===== src/rtl/fir_filter_seq.sv =====
// fir_filter_seq: runtime-programmable FIR filter with one shared multiplier
// stepped across the taps, one tap per cycle, and valid/ready on both sample ports.
module fir_filter_seq #(
    parameter int DATA_W = 8,
    parameter int COEF_W = 8,
    parameter int TAPS   = 4,
    parameter int ACC_W  = DATA_W + COEF_W + $clog2(TAPS)
) (
    input  logic                    clk,
    input  logic                    reset,
    input  logic [DATA_W-1:0]       x_in,
    input  logic                    in_valid,
    output logic                    in_ready,
    output logic [ACC_W-1:0]        y_out,
    output logic                    out_valid,
    input  logic                    out_ready,
    input  logic                    coef_we,
    input  logic [$clog2(TAPS)-1:0] coef_addr,
    input  logic [COEF_W-1:0]       coef_data,
    output logic                    coef_ready
);
    localparam int AW = $clog2(TAPS);
    localparam int PW = DATA_W + COEF_W;
    localparam logic [1:0] S_IDLE = 2'd0;
    localparam logic [1:0] S_MAC  = 2'd1;
    localparam logic [1:0] S_OUT  = 2'd2;
    localparam logic [AW-1:0] LP_LAST = AW'(TAPS - 1);

    logic [1:0]        r_state;
    logic [DATA_W-1:0] r_x [TAPS];
    logic [COEF_W-1:0] r_h [TAPS];
    logic [ACC_W-1:0]  r_acc;
    logic [AW-1:0]     r_k;
    logic [ACC_W-1:0]  r_y;
    logic              r_outValid;

    logic              w_addrOk;
    logic              w_coefWrite;
    logic signed [PW-1:0] w_prod;
    logic [ACC_W-1:0]  w_sum;

    assign in_ready   = (r_state == S_IDLE);
    assign coef_ready = (r_state == S_IDLE);
    assign y_out      = r_y;
    assign out_valid  = r_outValid;

    // The range check only exists when the address field can encode indices past the last tap.
    generate
        if ((2 ** AW) > TAPS) begin : g_addrChk
            assign w_addrOk = ({1'b0, coef_addr} < (AW + 1)'(TAPS));
        end else begin : g_addrFull
            assign w_addrOk = 1'b1;
        end
    endgenerate

    assign w_coefWrite = coef_we && coef_ready && w_addrOk;
    assign w_prod      = $signed(r_x[r_k]) * $signed(r_h[r_k]);
    assign w_sum       = r_acc + ACC_W'(w_prod);

    always_ff @(posedge clk) begin
        if (reset) begin
            r_state    <= S_IDLE;
            r_acc      <= '0;
            r_k        <= '0;
            r_y        <= '0;
            r_outValid <= 1'b0;
            for (int i = 0; i < TAPS; i++) begin
                r_x[i] <= '0;
            end
        end else begin
            case (r_state)
                S_IDLE: begin
                    if (in_valid) begin
                        for (int i = TAPS - 1; i > 0; i--) begin
                            r_x[i] <= r_x[i-1];
                        end
                        r_x[0]  <= x_in;
                        r_acc   <= '0;
                        r_k     <= '0;
                        r_state <= S_MAC;
                    end
                end
                S_MAC: begin
                    r_acc <= w_sum;
                    r_k   <= r_k + AW'(1);
                    if (r_k == LP_LAST) begin
                        r_y        <= w_sum;
                        r_outValid <= 1'b1;
                        r_state    <= S_OUT;
                    end
                end
                S_OUT: begin
                    if (out_ready) begin
                        r_outValid <= 1'b0;
                        r_state    <= S_IDLE;
                    end
                end
                default: r_state <= S_IDLE;
            endcase
        end
    end

    // Coefficients reset to a ramp 1..TAPS; a write accepted alongside a sample is seen by that sample's MAC pass.
    always_ff @(posedge clk) begin
        if (reset) begin
            for (int i = 0; i < TAPS; i++) begin
                r_h[i] <= COEF_W'(i + 1);
            end
        end else if (w_coefWrite) begin
            r_h[coef_addr] <= coef_data;
        end
    end

endmodule


===== config.mk =====
export PLATFORM = ihp-sg13g2
export DESIGN_NAME = fir_filter_seq
export DESIGN_NICKNAME = d
export VERILOG_FILES = /design/src/rtl/fir_filter_seq.sv
export SDC_FILE = /design/constraint.sdc
export NUM_CORES = 1
export LEC_CHECK = 0
export BUFFER_PORTS_ARGS = -buffer_cell sg13g2_buf_2
export CORE_UTILIZATION = 40
export CTS_CLUSTER_SIZE = 6
export DETAILED_ROUTE_END_ITERATION = 6
export GPL_ROUTABILITY_DRIVEN = 1
export GPL_TIMING_DRIVEN = 0
export SLEW_MARGIN = 20
export SYNTH_ARGS = -nofsm -noshare
export SYNTH_HDL_FRONTEND = slang
export SYNTH_SLANG_ARGS = --single-unit
export TNS_END_PERCENT = 5

===== constraint.sdc =====
create_clock -name clk -period 4 [get_ports clk]
set_input_delay 0.8 -clock clk [delete_from_list [all_inputs] [get_ports clk]]
set_output_delay 0.8 -clock clk [all_outputs]
set_load 0.05 [all_outputs]

===== ihp-sg13g2_excerpts/config.mk =====
# From ihp-sg13g2/config.mk (excerpt)
# A value set with ?= is a default, which the design's own settings replace.
export DONT_USE_CELLS += \
sg13g2_lgcp_1 \
sg13g2_sighold \
sg13g2_slgcp_1 \
sg13g2_dfrbp_2
export IO_PLACER_V ?= Metal2
export IO_PLACER_H ?= Metal3
export CORE_MARGIN ?= 17.5
export PLACE_DENSITY ?= 0.65
export MIN_ROUTING_LAYER    ?= Metal2
export MAX_ROUTING_LAYER    ?= Metal5

===== ihp-sg13g2_excerpts/tech.lef =====
# From ihp-sg13g2/lef/sg13g2_tech.lef (excerpt)
LAYER Metal2
  TYPE ROUTING ;
  DIRECTION VERTICAL ;
  PITCH 0.48 ;
  WIDTH 0.20 ;
END Metal2
LAYER Metal3
  TYPE ROUTING ;
  DIRECTION HORIZONTAL ;
  PITCH 0.42 ;
  WIDTH 0.20 ;
END Metal3
LAYER Metal4
  TYPE ROUTING ;
  DIRECTION VERTICAL ;
  PITCH 0.48 ;
  WIDTH 0.20 ;
END Metal4
LAYER Metal5
  TYPE ROUTING ;
  DIRECTION HORIZONTAL ;
  PITCH 0.42 ;
  WIDTH 0.20 ;
END Metal5
# From ihp-sg13g2/lef/sg13g2_stdcell.lef (excerpt)
SITE CoreSite
  CLASS CORE ;
  SIZE 0.48 BY 3.78 ;
END CoreSite

===== ihp-sg13g2_excerpts/setRC.tcl =====
# From ihp-sg13g2/setRC.tcl (excerpt)
# kohm/um and pF/um, for estimates until the routed wires are extracted.
set_layer_rc -layer Metal2 -resistance 2.53519E-03 -capacitance 1.69121E-04
set_layer_rc -layer Metal3 -resistance 1.54329E-03 -capacitance 1.82832E-04
set_layer_rc -layer Metal4 -resistance 6.31424E-04 -capacitance 1.66454E-04
set_layer_rc -layer Metal5 -resistance 6.84051E-04 -capacitance 8.57431E-05
set_wire_rc -signal -resistance 2.07259E-03 -capacitance 1.73072E-04
set_wire_rc -clock -resistance 2.48603E-03 -capacitance 1.44812E-04

===== ihp-sg13g2_excerpts/cells.lib =====
/* Excerpt of the cell library that the flow read, with its values unchanged. It holds, for a
   selection of cell families, the type with the most total area after synthesis (run 1). It also
   covers part of the worst setup path after layout (run 1). Some of that path's arcs have their
   delay table, with only the index points near the path's slews and loads. Where several tables fit
   an arc's edges, the slowest sets its delay; tables that set no delay on this path are left out.
   The other tables are samples, cut to their first index points. Other cells, attributes and tables
   are omitted. */
/* ihp-sg13g2/lib/sg13g2_stdcell_typ_1p20V_25C.lib */
library (sg13g2_stdcell_typ_1p20V_25C) {
  delay_model : table_lookup;
  capacitive_load_unit (1,pf);
  leakage_power_unit : "1pW";
  time_unit : "1ns";
  voltage_unit : "1V";
  nom_temperature : 25;
  nom_voltage : 1.2;
  operating_conditions (sg13g2_stdcell_typ_1p20V_25C) {
    process : 1;
    temperature : 25;
    voltage : 1.2;
  }
  power_lut_template (POWER_7x7ds1) {
    variable_1 : input_transition_time;
    variable_2 : total_output_net_capacitance;
  }
  lu_table_template (TIMING_DELAY_7x7ds1) {
    variable_1 : input_net_transition;
    variable_2 : total_output_net_capacitance;
  }
  power_lut_template (passive_POWER_7x1ds1) {
    variable_1 : input_transition_time;
  }
  cell (sg13g2_a21oi_1) {
    area : 9.072;
    pin (Y) {
      direction : "output";
      function : "!((A1*A2)+B1)";
      max_capacitance : 0.3;
      timing () {
        related_pin : "A2";
        timing_sense : negative_unate;
        timing_type : combinational;
        cell_rise (TIMING_DELAY_7x7ds1) {
          index_1 ("0.0186, 0.0966");
          index_2 ("0.001, 0.0234");
          values ( \
            "0.0549455, 0.186451", \
            "0.0831245, 0.219637" \
          );
        }
      }
    }
    pin (A1) {
      direction : "input";
      capacitance : 0.00301392;
      rise_capacitance : 0.00298592;
      fall_capacitance : 0.00304192;
    }
    pin (A2) {
      direction : "input";
      capacitance : 0.00304949;
      rise_capacitance : 0.00309582;
      fall_capacitance : 0.00300316;
    }
    pin (B1) {
      direction : "input";
      capacitance : 0.00287829;
      rise_capacitance : 0.0029488;
      fall_capacitance : 0.00280779;
    }
  }
  cell (sg13g2_and3_2) {
    area : 12.7008;
    pin (X) {
      direction : "output";
      function : "(A*B*C)";
      max_capacitance : 0.6;
      timing () {
        related_pin : "C";
        timing_sense : positive_unate;
        timing_type : combinational;
        cell_rise (TIMING_DELAY_7x7ds1) {
          index_1 ("0.0186, 0.0966, 0.174");
          index_2 ("0.001, 0.0468");
          values ( \
            "0.125011, 0.213921", \
            "0.155033, 0.24422", \
            "0.177916, 0.268346" \
          );
        }
      }
    }
    pin (A) {
      direction : "input";
      capacitance : 0.00255446;
      rise_capacitance : 0.00255073;
      fall_capacitance : 0.00255819;
    }
    pin (B) {
      direction : "input";
      capacitance : 0.00252396;
      rise_capacitance : 0.00257083;
      fall_capacitance : 0.00247709;
    }
    pin (C) {
      direction : "input";
      capacitance : 0.00252784;
      rise_capacitance : 0.00258596;
      fall_capacitance : 0.00246972;
    }
  }
  cell (sg13g2_buf_1) {
    area : 7.2576;
    pin (X) {
      direction : "output";
      function : "A";
      max_capacitance : 0.3;
      timing () {
        related_pin : "A";
        timing_sense : positive_unate;
        timing_type : combinational;
        cell_fall (TIMING_DELAY_7x7ds1) {
          index_1 ("0.0186, 0.0966");
          index_2 ("0.001, 0.0234");
          values ( \
            "0.0526983, 0.107891", \
            "0.0854813, 0.142136" \
          );
        }
      }
    }
    pin (A) {
      direction : "input";
      capacitance : 0.00226339;
      rise_capacitance : 0.00229273;
      fall_capacitance : 0.00223405;
    }
  }
  cell (sg13g2_dfrbpq_1) {
    area : 48.9888;
    cell_leakage_power : 510.516;
    pin (Q) {
      direction : "output";
      function : "IQ";
      max_capacitance : 0.3;
    }
    pin (CLK) {
      direction : "input";
      capacitance : 0.00276968;
      rise_capacitance : 0.00296935;
      fall_capacitance : 0.00253673;
      internal_power () {
        rise_power (passive_POWER_7x1ds1) {
          index_1 ("0.0186, 0.0966");
          values ( \
            "0.0110468, 0.0106605" \
          );
        }
      }
    }
    pin (D) {
      direction : "input";
      capacitance : 0.00141962;
      rise_capacitance : 0.00140953;
      fall_capacitance : 0.00142972;
    }
    pin (RESET_B) {
      direction : "input";
      capacitance : 0.00508666;
      rise_capacitance : 0.00509659;
      fall_capacitance : 0.00507838;
    }
    ff (IQ,IQN) {
      clear : "RESET_B'";
      clocked_on : "CLK";
      next_state : "D";
    }
  }
  cell (sg13g2_mux4_1) {
    area : 38.1024;
    pin (X) {
      direction : "output";
      function : "(A0*(!S0*!S1))+(A1*(S0*!S1))+(A2*(!S0*S1))+(A3*(S0*S1))";
      max_capacitance : 0.3;
      timing () {
        related_pin : "S0";
        timing_sense : negative_unate;
        timing_type : combinational;
        when : "(A2 * !A3 * S1)";
        cell_rise (TIMING_DELAY_7x7ds1) {
          index_1 ("0.0186, 0.0966");
          index_2 ("0.001, 0.0234, 0.039");
          values ( \
            "0.175779, 0.256402, 0.301511", \
            "0.21308, 0.294029, 0.338883" \
          );
        }
      }
    }
    pin (A0) {
      direction : "input";
      capacitance : 0.0027824;
      rise_capacitance : 0.00282588;
      fall_capacitance : 0.00273892;
    }
    pin (A1) {
      direction : "input";
      capacitance : 0.00275974;
      rise_capacitance : 0.00280055;
      fall_capacitance : 0.00271894;
    }
    pin (A2) {
      direction : "input";
      capacitance : 0.00278105;
      rise_capacitance : 0.0028228;
      fall_capacitance : 0.0027393;
    }
    pin (A3) {
      direction : "input";
      capacitance : 0.00284281;
      rise_capacitance : 0.00288339;
      fall_capacitance : 0.00280222;
    }
    pin (S0) {
      direction : "input";
      capacitance : 0.00824878;
      rise_capacitance : 0.00983066;
      fall_capacitance : 0.0066669;
    }
    pin (S1) {
      direction : "input";
      capacitance : 0.00501805;
      rise_capacitance : 0.0050733;
      fall_capacitance : 0.0049628;
    }
  }
  cell (sg13g2_nand2_1) {
    area : 7.2576;
    cell_leakage_power : 81.2456;
    pin (Y) {
      direction : "output";
      function : "!(A*B)";
      max_capacitance : 0.3;
    }
    pin (A) {
      direction : "input";
      capacitance : 0.00288593;
      rise_capacitance : 0.00292764;
      fall_capacitance : 0.00284422;
    }
    pin (B) {
      direction : "input";
      capacitance : 0.00297812;
      rise_capacitance : 0.00309603;
      fall_capacitance : 0.0028602;
    }
  }
  cell (sg13g2_nor2b_2) {
    area : 12.7008;
    pin (Y) {
      direction : "output";
      function : "!(A+!B_N)";
      max_capacitance : 0.6;
      timing () {
        related_pin : "B_N";
        timing_sense : positive_unate;
        timing_type : combinational;
        cell_rise (TIMING_DELAY_7x7ds1) {
          index_1 ("0.0186, 0.0966");
          index_2 ("0.001, 0.0468");
          values ( \
            "0.0785573, 0.213982", \
            "0.116584, 0.252127" \
          );
        }
      }
    }
    pin (A) {
      direction : "input";
      capacitance : 0.00567165;
      rise_capacitance : 0.00582798;
      fall_capacitance : 0.00551533;
    }
    pin (B_N) {
      direction : "input";
      capacitance : 0.00268047;
      rise_capacitance : 0.00272502;
      fall_capacitance : 0.00263592;
    }
  }
  cell (sg13g2_xnor2_1) {
    area : 14.5152;
    cell_leakage_power : 194.767;
    pin (Y) {
      direction : "output";
      function : "!(A^B)";
      max_capacitance : 0.3;
      internal_power () {
        related_pin : "B";
        rise_power (POWER_7x7ds1) {
          index_1 ("0.0186, 0.0966, 0.174");
          index_2 ("0.001, 0.0234, 0.039");
          values ( \
            "0.00795466, 0.0079216, 0.00774113", \
            "0.00761747, 0.00777512, 0.00773681", \
            "0.00762305, 0.00778906, 0.00773407" \
          );
        }
      }
    }
    pin (A) {
      direction : "input";
      capacitance : 0.00562179;
      rise_capacitance : 0.00565498;
      fall_capacitance : 0.0055886;
    }
    pin (B) {
      direction : "input";
      capacitance : 0.00508831;
      rise_capacitance : 0.00510961;
      fall_capacitance : 0.00506701;
    }
  }
}

# Cells and area after synthesis (run 1), for the excerpt's cell types
[synth_cell_usage] cell_type="dfrbpq_1" n=107 area_um2=5241.8
[synth_cell_usage] cell_type="xnor2_1" n=92 area_um2=1335.4
[synth_cell_usage] cell_type="nand2_1" n=123 area_um2=892.7
[synth_cell_usage] cell_type="a21oi_1" n=72 area_um2=653.2
[synth_cell_usage] cell_type="mux4_1" n=16 area_um2=609.6
[synth_cell_usage] cell_type="buf_1" n=59 area_um2=428.2
[synth_cell_usage] cell_type="and3_2" n=1 area_um2=12.7
[synth_cell_usage] cell_type="nor2b_2" n=1 area_um2=12.7
[synth_cell_usage] cell_type="other types (31)" n=645 area_um2=6473.1
[synth_cell_usage] cell_type="all cells" n=1116 area_um2=15659.4

# Slew, load and delay along the final worst setup path (run 1)
# Loads are pin plus wire capacitance. Wire resistance can move a delay away from a plain table lookup.
[layout_path_start] path_kind="register to register" launch_clock_arrival_ns=0.2967
[layout_path_arcs] cell_type="dfrbpq_2" pins="CLK to Q" edges="rise to fall" wire_delay_in_ns=0.0000 input_slew_ns=0.0293 fanout=1 load_pF=0.0177 arc_delay_ns=0.1946
[layout_path_arcs] cell_type="buf_16" pins="A to X" edges="fall to fall" wire_delay_in_ns=0.0001 input_slew_ns=0.0398 fanout=7 load_pF=0.0828 arc_delay_ns=0.0870
[layout_path_arcs] cell_type="buf_16" pins="A to X" edges="fall to fall" wire_delay_in_ns=0.0027 input_slew_ns=0.0313 fanout=3 load_pF=0.0378 arc_delay_ns=0.0756
[layout_path_arcs] cell_type="buf_16" pins="A to X" edges="fall to fall" wire_delay_in_ns=0.0004 input_slew_ns=0.0232 fanout=8 load_pF=0.0723 arc_delay_ns=0.0777
[layout_path_arcs] cell_type="mux4_1" pins="S0 to X" edges="fall to rise" wire_delay_in_ns=0.0009 input_slew_ns=0.0286 fanout=2 load_pF=0.0098 arc_delay_ns=0.2122
[layout_path_arcs] cell_type="buf_1" pins="A to X" edges="rise to rise" wire_delay_in_ns=0.0001 input_slew_ns=0.0594 fanout=3 load_pF=0.0220 arc_delay_ns=0.1288
[layout_path_arcs] cell_type="nand2_2" pins="A to Y" edges="rise to fall" wire_delay_in_ns=0.0002 input_slew_ns=0.0972 fanout=2 load_pF=0.0111 arc_delay_ns=0.0756
[layout_path_arcs] cell_type="o21ai_1" pins="A1 to Y" edges="fall to rise" wire_delay_in_ns=0.0001 input_slew_ns=0.0560 fanout=1 load_pF=0.0053 arc_delay_ns=0.1108
[layout_path_arcs] cell_type="buf_2" pins="A to X" edges="rise to rise" wire_delay_in_ns=0.0001 input_slew_ns=0.0912 fanout=4 load_pF=0.0273 arc_delay_ns=0.1313
[layout_path_arcs] cell_type="xnor2_1" pins="A to Y" edges="rise to rise" wire_delay_in_ns=0.0008 input_slew_ns=0.0664 fanout=1 load_pF=0.0060 arc_delay_ns=0.1071
[layout_path_arcs] cell_type="xnor2_1" pins="B to Y" edges="rise to rise" wire_delay_in_ns=0.0000 input_slew_ns=0.0799 fanout=4 load_pF=0.0183 arc_delay_ns=0.1770
[layout_path_arcs] cell_type="buf_1" pins="A to X" edges="rise to rise" wire_delay_in_ns=0.0002 input_slew_ns=0.1782 fanout=2 load_pF=0.0139 arc_delay_ns=0.1431
[layout_path_arcs] cell_type="[... 11 more ...]"
[layout_path_arcs] cell_type="buf_1" pins="A to X" edges="rise to rise" wire_delay_in_ns=0.0001 input_slew_ns=0.1915 fanout=1 load_pF=0.0063 arc_delay_ns=0.1228
[layout_path_arcs] cell_type="xnor2_1" pins="B to Y" edges="rise to rise" wire_delay_in_ns=0.0001 input_slew_ns=0.0404 fanout=1 load_pF=0.0035 arc_delay_ns=0.0845
[layout_path_arcs] cell_type="buf_2" pins="A to X" edges="rise to rise" wire_delay_in_ns=0.0000 input_slew_ns=0.0639 fanout=3 load_pF=0.0154 arc_delay_ns=0.0999
[layout_path_arcs] cell_type="nor2b_2" pins="B_N to Y" edges="rise to rise" wire_delay_in_ns=0.0005 input_slew_ns=0.0430 fanout=4 load_pF=0.0150 arc_delay_ns=0.1318
[layout_path_arcs] cell_type="nor2_1" pins="A to Y" edges="rise to fall" wire_delay_in_ns=0.0001 input_slew_ns=0.0820 fanout=1 load_pF=0.0044 arc_delay_ns=0.0569
[layout_path_arcs] cell_type="o21ai_1" pins="B1 to Y" edges="fall to rise" wire_delay_in_ns=0.0000 input_slew_ns=0.0360 fanout=2 load_pF=0.0112 arc_delay_ns=0.0688
[layout_path_arcs] cell_type="and3_2" pins="C to X" edges="rise to rise" wire_delay_in_ns=0.0002 input_slew_ns=0.1444 fanout=3 load_pF=0.0217 arc_delay_ns=0.2096
[layout_path_arcs] cell_type="o21ai_1" pins="A1 to Y" edges="rise to fall" wire_delay_in_ns=0.0002 input_slew_ns=0.0689 fanout=2 load_pF=0.0128 arc_delay_ns=0.1165
[layout_path_arcs] cell_type="buf_1" pins="A to X" edges="fall to fall" wire_delay_in_ns=0.0002 input_slew_ns=0.0937 fanout=2 load_pF=0.0084 arc_delay_ns=0.1029
[layout_path_arcs] cell_type="nor3_1" pins="C to Y" edges="fall to rise" wire_delay_in_ns=0.0001 input_slew_ns=0.0366 fanout=1 load_pF=0.0042 arc_delay_ns=0.0900
[layout_path_arcs] cell_type="a21oi_1" pins="B1 to Y" edges="rise to fall" wire_delay_in_ns=0.0000 input_slew_ns=0.0936 fanout=1 load_pF=0.0045 arc_delay_ns=0.0550
[layout_path_arcs] cell_type="a21oi_1" pins="A2 to Y" edges="fall to rise" wire_delay_in_ns=0.0000 input_slew_ns=0.0501 fanout=1 load_pF=0.0037 arc_delay_ns=0.0825
[layout_path_end] t_arrival_ns=4.4093 required_ns=4.1712 slack_ns=-0.2381

==> impl_metrics.env, run 1 <==
export IMPL_drv_fanout=1
export IMPL_cell_count_final_fillers_out=1426
export IMPL_timing_critical_path_required_ns=4.17
export IMPL_critPathMaxFanout=8
export IMPL_period_share_pct=106
export IMPL_power_density_nw_per_um2=149
export IMPL_grt_pass1_vias=8288
export IMPL_dp_hpwl_um=24900
export IMPL_power_leakage_nw=1290
export IMPL_boundaryPins=44
export IMPL_postLayoutSetupSlackWorst_ns=-0.238
export IMPL_clk_insertion_delay_late_ns=0.30
export IMPL_area_growth_pct=21.4
export IMPL_cp_arrival_ns=4.41
export IMPL_ys_flop_type="sg13g2_dfrbpq_1"
export IMPL_synth_area_top_cells="sg13g2_dfrbpq_1 (33%), sg13g2_xnor2_1 (8.5%), sg13g2_nand2_1 (5.7%), sg13g2_o21ai_1 (4.8%), sg13g2_a22oi_1 (4.6%)"
export IMPL_synth_seq_cells=107
export IMPL_final_net_count=1446
export IMPL_violations="fanout limit, setup timing"
export IMPL_synth_most_common_cell="sg13g2_nand2_1"
export IMPL_gpl_final_weighted_congestion=0.491
export IMPL_initial_utilization_pct=41.2
export IMPL_row_count=51
export IMPL_worst_ir_drop_vdd_v=0.00752
export IMPL_drt_pre_antenna_iters=4
export IMPL_synthDominantCellAreaShare_pct=33.5
export IMPL_crit_path_start_kind="flip-flop"
export IMPL_drtAntennaViolNets=0
export IMPL_post_place_ws_ns=-1.14
export IMPL_synthDominantAreaCellType="sg13g2_dfrbpq_1"
export IMPL_dr_total_vias=8301
export IMPL_fin_skew_ns=0.00624
export IMPL_utilization_pct=50.0
export IMPL_antenna_diode_count=0
export IMPL_global_route_wire_length_before_repair_um=51200
export IMPL_die_height_um=233
export IMPL_synthDistinctLibCells=39
export IMPL_outcome="complete, but fails checks"
export IMPL_tritoncts_num_buffers=17
export IMPL_via_per_inst=5.82
export IMPL_syn_area_per_cell_um2=14.0
export IMPL_worstHoldPathType="flip-flop to flip-flop"
export IMPL_synth_cells=1116
export IMPL_timing_critical_path_mode_cell="sg13g2_buf_1"
export IMPL_synthesis_area_um2=15700
export IMPL_cts_root_buffer="sg13g2_buf_8"
export IMPL_hold_violations=0
export IMPL_critPathKind="flip-flop to flip-flop"
export IMPL_clockBufferDepth=2
export IMPL_final_routed_wirelength_um=32300
export IMPL_grt_max_degree=17
export IMPL_tritoncts_clock_tree="done"
export IMPL_placed_cell_area_um2=17200
export IMPL_achievable_frequency_mhz=236
export IMPL_worst_path_cell_with_the_longest_stage_delay="sg13g2_mux4_1"
export IMPL_synth_seq_area_share_pct=33.5
export IMPL_port_buffers=42
export IMPL_setup_violations=6
export IMPL_category_of_the_worst_setup_path_capture_point="flip-flop"
export IMPL_dp_cells=1316
export IMPL_die_area_um2=54200
export IMPL_die_w_um=233
export IMPL_final_layout_size_suffix_gt1_share_pct=11.6
export IMPL_detailedRoute_firstIterationViolations=351
export IMPL_synthesis_yosys_warnings=1
export IMPL_worst_slew_pin_transition_ns=0.532
export IMPL_grt_use_total_pct=7.82
export IMPL_fin_crit_ns=4.24
export IMPL_h_tree_levels=4
export IMPL_worst_slew_margin_rel_pct=78.8
export IMPL_well_tap_count=0
export IMPL_drcViolationCount=0
export IMPL_grt_ovfl_total=0
export IMPL_initial_antenna_violation_count=0
export IMPL_unrepaired_setup_endpoints_after_global_routing="yes"
export IMPL_cpPeakStageDelay_ns=0.21
export IMPL_timing_setup_tns_ns=-1.27
export IMPL_wire_per_inst_um=22.7
export IMPL_maxSlewViolCount=0
export IMPL_clock_sinks=107
export IMPL_max_cap_violations=0
export IMPL_clock_transition_at_the_register_clock_pins_on_the_worst_setup_and_hold_paths_after_cts_ns=0.03
export IMPL_synth_top_cells_by_count="sg13g2_nand2_1 (123), sg13g2_dfrbpq_1 (107), sg13g2_nor2_1 (93), sg13g2_xnor2_1 (92), sg13g2_o21ai_1 (83)"
export IMPL_design_core_area_um2=38000
export IMPL_fin_area_um2=19000
==> metrics by stage <==
step | hold WS [ns] | total power [mW]
2_1_floorplan | 0.275 | 1.78
3_3_place_gp | 0.283 | 1.85
3_5_place_dp | 0.288 | 1.87
4_1_cts | 0.298 | 2.84
5_1_grt | 0.310 | 2.92
6_report | 0.293 | 2.83
==> layout by cell type (no fill, tap or decap), types with 63 or more instances in the layout <==
cell / n
sg13g2_buf_1: 161
sg13g2_nand2_1: 119
sg13g2_tiehi: 107
sg13g2_dfrbpq_1: 106
sg13g2_xnor2_1: 92
sg13g2_nor2_1: 91
sg13g2_buf_2: 84
sg13g2_o21ai_1: 83
sg13g2_inv_1: 72
sg13g2_a22oi_1: 67
sg13g2_a21oi_1: 63
==> area by class of cell <==
class,count,area (um2)
clock inverters,5,27.2
inverters,68,376
multi-input cells,854,9320
flip-flops and latches,107,5240
plain buffers,82,880
clock buffers,17,749
fillers,2238,19000
tie cells,107,777
repair buffers,186,1640
==> critical path, delay by kind of cell, from the launching register on <==
family | cells | cell delay [ns]
AOI/OAI and AO/OA | 11 | 1.20
and+or+nand+nor | 8 | 0.92
buffers and inverters | 11 | 1.23
muxes | 1 | 0.21
DFF | 1 | 0.19
xor gates and xnor gates | 3 | 0.37
==> registers in the layout, summed over array words and instances (netlist names), named ones only <==
register,count
r_state,2
r_h,32
r_acc,18
y_out,18
r_x,32
out_valid,1
r_k,2
==> path summary, 6_finish.rpt <==
path | start | end | slack (ns) | cells after the start
worst min-delay path | y_out[14] | y_out[14] | 0.29 | 2
worst max register to register | flip-flop | r_acc[17] | -0.24 | 34
worst min register to register | y_out[14] | y_out[14] | 0.29 | 2
worst max-delay path | flip-flop | r_acc[17] | -0.24 | 34
==> report_power, final <==
part	switching, mW	internal [mW]	total, mW
Combinational	0.230	0.186	0.416
Sequential	0.0125	1.48	1.49
Clock	0.320	0.603	0.924
==> repair_timing <==
action | in CTS | in global routing
setup endpoints to repair | 16 | 14
gates resized for setup | 63 | 13
pin swaps | 62 | 33
setup buffers | 83 | 10
hold buffers | 0 | 0
==> layer usage <==
metal | wire length [um] | GRT usage [%] | part of all wire [%]
Metal2 | 17100 | 19.3 | 53
Metal3 | 14000 | 12.5 | 43
Metal4 | 1150 | 0.153 | 3.6
Metal5 | 0 | 0 | 0
==> logic make-up after synthesis <==
group / Yosys count / share of synthesized area (%)
other: 1 / 0.0463
buffers and inverters: 154 / 7.71
multiplexers: 33 / 5.86
XOR/XNOR: 135 / 12.5
AO/OA/AOI/OAI: 263 / 17.1
AND/OR/NAND/NOR: 423 / 23.3
flip-flops: 107 / 33.5
Note: power is estimated with default switching activity, not from simulation.
==> run 2, diff against run 1 <==
--- a/config.mk
+++ b/config.mk
@@ -11,6 +11,7 @@
 export DETAILED_ROUTE_END_ITERATION = 6
 export GPL_ROUTABILITY_DRIVEN = 1
 export GPL_TIMING_DRIVEN = 0
+export RECOVER_POWER = 100
 export SLEW_MARGIN = 20
 export SYNTH_ARGS = -nofsm -noshare
 export SYNTH_HDL_FRONTEND = slang
==> constraint.sdc (replaced) <==
create_clock -name clk -period 4 [get_ports clk]
set_input_delay 0.8 -clock clk [delete_from_list [all_inputs] [get_ports clk]]
set_output_delay 0.8 -clock clk [all_outputs]
set_load 0.1 [all_outputs]
==> run 2 against run 1 <==
  * The flow still finishes with violations (fanout limit, setup timing)
  * Clock skew up 0.0010 ns
  * Critical endpoint unchanged
  * Largest power group unchanged
  * Core utilization down 0.12 points
  * Via count down 0.22%
==> impl_metrics.env, run 2 (same netlist as run 1, synthesis figures left out) <==
export IMPL_layout_cells_most_common_list="sg13g2_buf_1 (186), sg13g2_nand2_1 (119), sg13g2_tiehi (107)"
export IMPL_well_tap_count=0
export IMPL_dr_total_vias=8283
export IMPL_post_place_ws_ns=-1.14
export IMPL_hold_violations=0
export IMPL_power_leakage_nw=1290
export IMPL_clock_transition_at_the_register_clock_pins_on_the_worst_setup_and_hold_paths_after_cts_ns=0.03
export IMPL_global_route_wire_length_before_repair_um=51200
export IMPL_maxSlewViolCount=0
export IMPL_timing_critical_path_required_ns=4.17
export IMPL_cpPeakStageDelay_ns=0.21
export IMPL_design_core_area_um2=38000
export IMPL_worst_slew_margin_rel_pct=80.3
export IMPL_boundaryPins=44
export IMPL_r2r_setup_slack_ns=-0.24
export IMPL_die_w_um=233
export IMPL_antenna_diode_count=0
export IMPL_category_of_the_worst_setup_path_capture_point="flip-flop"
export IMPL_cts_root_buffer="sg13g2_buf_8"
export IMPL_grt_use_total_pct=7.82
export IMPL_dp_hpwl_um=24900
export IMPL_top_regs="r_h (32), r_x (32)"
export IMPL_final_routed_wirelength_um=32200
export IMPL_ff2ff_path_depth=34
export IMPL_grt_pass1_vias=8288
export IMPL_violations="fanout limit, setup timing"
export IMPL_port_buffers=42
export IMPL_postLayoutSetupSlackWorst_ns=-0.241
export IMPL_critPathKind="flip-flop to flip-flop"
export IMPL_area_growth_pct=21.1
export IMPL_fin_skew_ns=0.00728
export IMPL_achievable_frequency_mhz=236
export IMPL_initial_antenna_violation_count=0
export IMPL_outcome="complete, but fails checks"
export IMPL_worst_path_cell_with_the_longest_stage_delay="sg13g2_mux4_1"
export IMPL_critical_path_top_delay_family="buffers and inverters"
export IMPL_grt_ovfl_total=0
export IMPL_unrepaired_setup_endpoints_after_global_routing="yes"
export IMPL_final_hold_worst_slack_ns=0.293
export IMPL_clk_insertion_delay_late_ns=0.30
export IMPL_utilization_pct=49.9
export IMPL_h_tree_levels=4
export IMPL_row_count=51
export IMPL_fillerInstances=2248
export IMPL_final_net_count=1446
export IMPL_wire_per_inst_um=22.6
export IMPL_cp_buffers_inverters=13
export IMPL_initial_utilization_pct=41.2
export IMPL_clock_sinks=107
export IMPL_max_cap_violations=0
export IMPL_worstHoldPathType="flip-flop to flip-flop"
export IMPL_crit_path_start_kind="flip-flop"
export IMPL_period_share_pct=106
export IMPL_fin_crit_ns=4.24
export IMPL_cts_hold_repair_buffers=0
export IMPL_grt_max_degree=17
export IMPL_final_layout_size_suffix_gt1_share_pct=9.82
export IMPL_drcViolationCount=0
export IMPL_critPathMaxFanout=8
export IMPL_whs_endpoint="y_out[16]"
export IMPL_clockBufferDepth=2
export IMPL_via_per_inst=5.81
export IMPL_tritoncts_clock_tree="done"
export IMPL_drt_pre_antenna_iters=4
export IMPL_worst_slew_pin_transition_ns=0.494
export IMPL_tritoncts_num_buffers=17
export IMPL_cp_arrival_ns=4.41
export IMPL_drtAntennaViolNets=0
export IMPL_gpl_final_weighted_congestion=0.491
export IMPL_r2r_end="r_acc[17]"
export IMPL_setup_violations=6
export IMPL_die_area_um2=54200
export IMPL_worst_ir_drop_vdd_v=0.00532
export IMPL_hold_path_startpoint="y_out[16]"
export IMPL_power_density_nw_per_um2=149
export IMPL_die_height_um=233
export IMPL_detailedRoute_firstIterationViolations=338
export IMPL_worst_hold_path_num_cells=2
export IMPL_drv_fanout=1
export IMPL_layout_commonest_cell="sg13g2_buf_1"
==> run 2: layout make-up <==
type	instances	area (um2)	area share, %
buffer	82	878	4.63
clock buffer	17	749	3.95
clock inverter	5	27.2	0.143
inverter	68	376	1.98
multi-input combinational	854	9320	49.1
sequential	107	5240	27.6
tie	107	777	4.09
timing repair buffer	186	1600	8.43
==> run 2: how the worst max path moves through the flow <==
stage / cells past startpoint / slack, ns / to
after global routing: 31 / -0.56 / r_acc[17]
final: 34 / -0.24 / r_acc[17]
after global placement: 27 / -0.40 / y_out[15]
after floorplan: 28 / 0.24 / y_out[15]
after CTS: 30 / -0.22 / y_out[17]
after detailed placement: 30 / -1.14 / y_out[15]
==> run 2: what timing repair did <==
item	in CTS	in global routing
gates resized for setup	63	13
gates cloned	0	0
setup endpoints to repair	16	14
endpoints found under the hold margin	0	0
pin swaps	62	33
setup buffers	83	10
==> run 2: power by group <==
part	switching, mW	total, mW	internal (mW)
Combinational	0.233	0.418	0.185
Sequential	0.0124	1.49	1.48
Clock	0.320	0.924	0.603
==> run 2: layer usage <==
metal	up-vias	global-route usage, %	wire, um
Metal1	4395	-	-
Metal2	3701	19.3	17100
Metal3	187	12.5	14000
Metal4	0	0.153	1150
Metal5	-	0	0
==> run 2: worst register-to-register path, delay by kind of cell, from the launching register on <==
| family | cells | stage delay [ns] |
|---|---|---|
| compound gates | 12 | 1.28 |
| xor+xnor | 1 | 0.08 |
| buf+inv | 13 | 1.54 |
| flops | 1 | 0.19 |
| mux | 1 | 0.21 |
| simple gates | 7 | 0.81 |
==> run 2: through the flow <==
stage	instance area, um2	std cells	TNS [ns]	total power [mW]
2_1_floorplan	16400	1222	0	1.78
3_3_place_gp	16800	1264	-2.16	1.85
3_5_place_dp	17200	1316	-11.09	1.88
4_1_cts	18900	1416	-1.16	2.84
5_1_grt	19000	1426	-4.41	2.92
6_report	19000	1426	-1.30	2.83
==> run 3, diff against run 2 <==
--- a/config.mk
+++ b/config.mk
@@ -11,6 +11,7 @@
 export DETAILED_ROUTE_END_ITERATION = 6
 export GPL_ROUTABILITY_DRIVEN = 1
 export GPL_TIMING_DRIVEN = 0
+export PLACE_DENSITY = 0.69
 export RECOVER_POWER = 100
 export SLEW_MARGIN = 20
 export SYNTH_ARGS = -nofsm -noshare
==> run 3 against run 2 <==
  * The flow still finishes with violations (fanout limit, setup timing)
  * Clock skew is 0.010 ns higher
  * Hold slack better by 0.0010 ns
  * Sequential cell count is the same
  * Sequential share of layout area fell by 0.16 points
  * Core utilization grew 0.29 points
  * Die area did not move
  * First-iteration DRC count increased by 58%
  * Clock power shrank 1%
  * Non-clock buffer count increased by 14
  * Maximum frequency fell by 0.58%
  * Power down 0.26%
  * Critical path depth rose by 3
  * Critical endpoint is now y_out[12]
  * Largest cell class unchanged
==> impl_metrics.env, run 3 (same netlist as run 1, synthesis figures left out) <==
export IMPL_worstHoldPathType="flip-flop to flip-flop"
export IMPL_antenna_diode_count=0
export IMPL_period_share_pct=107
export IMPL_grt_ovfl_total=0
export IMPL_cp_arrival_ns=4.44
export IMPL_utilization_pct=50.2
export IMPL_unrepaired_setup_endpoints_after_global_routing="yes"
export IMPL_clock_transition_at_the_register_clock_pins_on_the_worst_setup_and_hold_paths_after_cts_ns=0.03
export IMPL_well_tap_count=0
export IMPL_die_w_um=233
export IMPL_layout_cells_most_common_list="sg13g2_buf_1 (196), sg13g2_nand2_1 (121), sg13g2_tiehi (107)"
export IMPL_max_cap_violations=0
export IMPL_final_routed_wirelength_um=33000
export IMPL_fillerInstances=2272
export IMPL_outcome="complete, but fails checks"
export IMPL_die_height_um=233
export IMPL_final_net_count=1460
export IMPL_initial_antenna_violation_count=0
export IMPL_wire_per_inst_um=22.9
export IMPL_maxSlewViolCount=0
export IMPL_seqPwrFrac_pct=52.8
export IMPL_grt_use_total_pct=7.98
export IMPL_via_per_inst=5.96
export IMPL_critPathKind="flip-flop to flip-flop"
export IMPL_cts_root_buffer="sg13g2_buf_8"
export IMPL_dp_hpwl_um=25000
export IMPL_detailedRoute_firstIterationViolations=534
export IMPL_timing_critical_path_required_ns=4.17
export IMPL_critPathMaxFanout=8
export IMPL_worst_slew_pin_transition_ns=0.491
export IMPL_power_switching_mw=0.558
export IMPL_worst_path_cell_with_the_longest_stage_delay="sg13g2_mux4_1"
export IMPL_gpl_final_weighted_congestion=0.494
export IMPL_final_hold_worst_slack_ns=0.294
export IMPL_final_layout_size_suffix_gt1_share_pct=10.3
export IMPL_grt_pass1_vias=8355
export IMPL_global_route_wire_length_before_repair_um=52100
export IMPL_clock_sinks=107
export IMPL_fin_crit_ns=4.27
export IMPL_tritoncts_clock_tree="done"
export IMPL_violations="fanout limit, setup timing"
export IMPL_power_switching_share_pct=19.7
export IMPL_worst_ir_drop_vdd_v=0.00269
export IMPL_drtAntennaViolNets=0
export IMPL_drv_fanout=1
export IMPL_placed_cell_area_um2=17200
export IMPL_worst_slew_margin_rel_pct=80.4
export IMPL_crit_path_start_kind="flip-flop"
export IMPL_h_tree_levels=4
export IMPL_port_buffers=42
export IMPL_achievable_frequency_mhz=234
export IMPL_fin_skew_ns=0.0175
export IMPL_drcViolationCount=0
export IMPL_power_share_clock_pct=32.4
export IMPL_setup_violations=10
export IMPL_tritoncts_num_buffers=17
export IMPL_initial_utilization_pct=41.2
export IMPL_dp_cells=1316
export IMPL_cell_count_final_fillers_out=1440
export IMPL_die_area_um2=54200
export IMPL_row_count=51
export IMPL_drt_pre_antenna_iters=5
export IMPL_category_of_the_worst_setup_path_capture_point="flip-flop"
export IMPL_cpPeakStageDelay_ns=0.27
export IMPL_fin_area_um2=19100
export IMPL_timing_setup_tns_ns=-2.39
export IMPL_cts_hold_repair_buffers=0
export IMPL_power_frac_comb_pct=14.8
export IMPL_clk_insertion_delay_late_ns=0.31
export IMPL_timing_critical_path_mode_cell="sg13g2_buf_1"
export IMPL_top_regs="r_h (32), r_x (32)"
export IMPL_power_leakage_nw=1270
export IMPL_dr_total_vias=8580
export IMPL_area_growth_pct=21.8
export IMPL_power_density_nw_per_um2=148
export IMPL_layout_commonest_cell="sg13g2_buf_1"
export IMPL_hold_violations=0
export IMPL_clockBufferDepth=2
export IMPL_cell_internal_pwr_mw=2.27
export IMPL_grt_max_degree=17
export IMPL_boundaryPins=44
export IMPL_postLayoutSetupSlackWorst_ns=-0.266
export IMPL_design_core_area_um2=38000
==> run 3: cell count changes in the layout (fill, tap and decap cells not counted), moves of 3 or more <==
cell,before,now
sg13g2_buf_1,186,196
sg13g2_a21oi_1,63,60
sg13g2_a21oi_2,11,14
sg13g2_buf_2,59,62
sg13g2_buf_4,9,12
==> run 3: power groups by stage <==
stage                     logic, mW  registers, mW  clock network [mW]
after CTS                     0.404           1.49               0.932
after global routing          0.456           1.49               0.976
after global placement        0.348           1.50                   0
final                         0.419           1.49               0.915
after detailed placement      0.369           1.50                   0
after floorplan               0.281           1.50                   0
==> run 3: path summary, 6_finish.rpt <==
check | slack (ns) | start | depth (start not counted) | end
min | 0.29 | y_out[6] | 2 | y_out[6]
min reg2reg | 0.29 | y_out[6] | 2 | y_out[6]
max reg2reg | -0.27 | flip-flop | 37 | y_out[12]
max | -0.27 | flip-flop | 37 | y_out[12]
==> run 3: area by class of cell <==
class	count	area [um2]	share of cell area, %
Buffer	84	871	4.57
Timing Repair Buffer	198	1700	8.92
Tie cell	107	777	4.07
Multi-Input combinational cell	854	9330	48.9
Clock buffer	17	749	3.93
Inverter	68	374	1.96
Sequential cell	107	5240	27.5
Clock inverter	5	27.2	0.143
==> run 3: through the flow <==
step | power (mW) | worst slack, ns
detailed placement | 1.87 | -1.09
CTS | 2.83 | -0.159
floorplan | 1.78 | 0.240
finish | 2.83 | -0.266
global route | 2.92 | -0.581
global placement | 1.85 | -0.333
==> run 3: worst max-delay path: cells and delay by family, from the launching register on <==
kind / cells / cell delay (ns)
AOI/OAI and AO/OA: 5 / 0.72
xor gates and xnor gates: 4 / 0.55
buffers and inverters: 18 / 1.50
DFF: 1 / 0.20
muxes: 1 / 0.27
and+or+nand+nor: 9 / 0.90
==> run 3: metal layers <==
| layer | global-route usage [%] | share of wire (%) | wire, um | vias up |
|---|---|---|---|---|
| Metal5 | 0 | 0.036 | 12 | - |
| Metal4 | 0 | 4.5 | 1480 | 2 |
| Metal3 | 12.5 | 43 | 14200 | 268 |
| Metal2 | 20.1 | 52 | 17300 | 3883 |
| Metal1 | - | - | - | 4427 |
==> run 3: what timing repair did <==
item | CTS | global route
pin swaps | 47 | 55
setup buffers | 81 | 23
gates cloned | 0 | 0
endpoints found under the setup margin | 16 | 14
resized for setup | 59 | 19
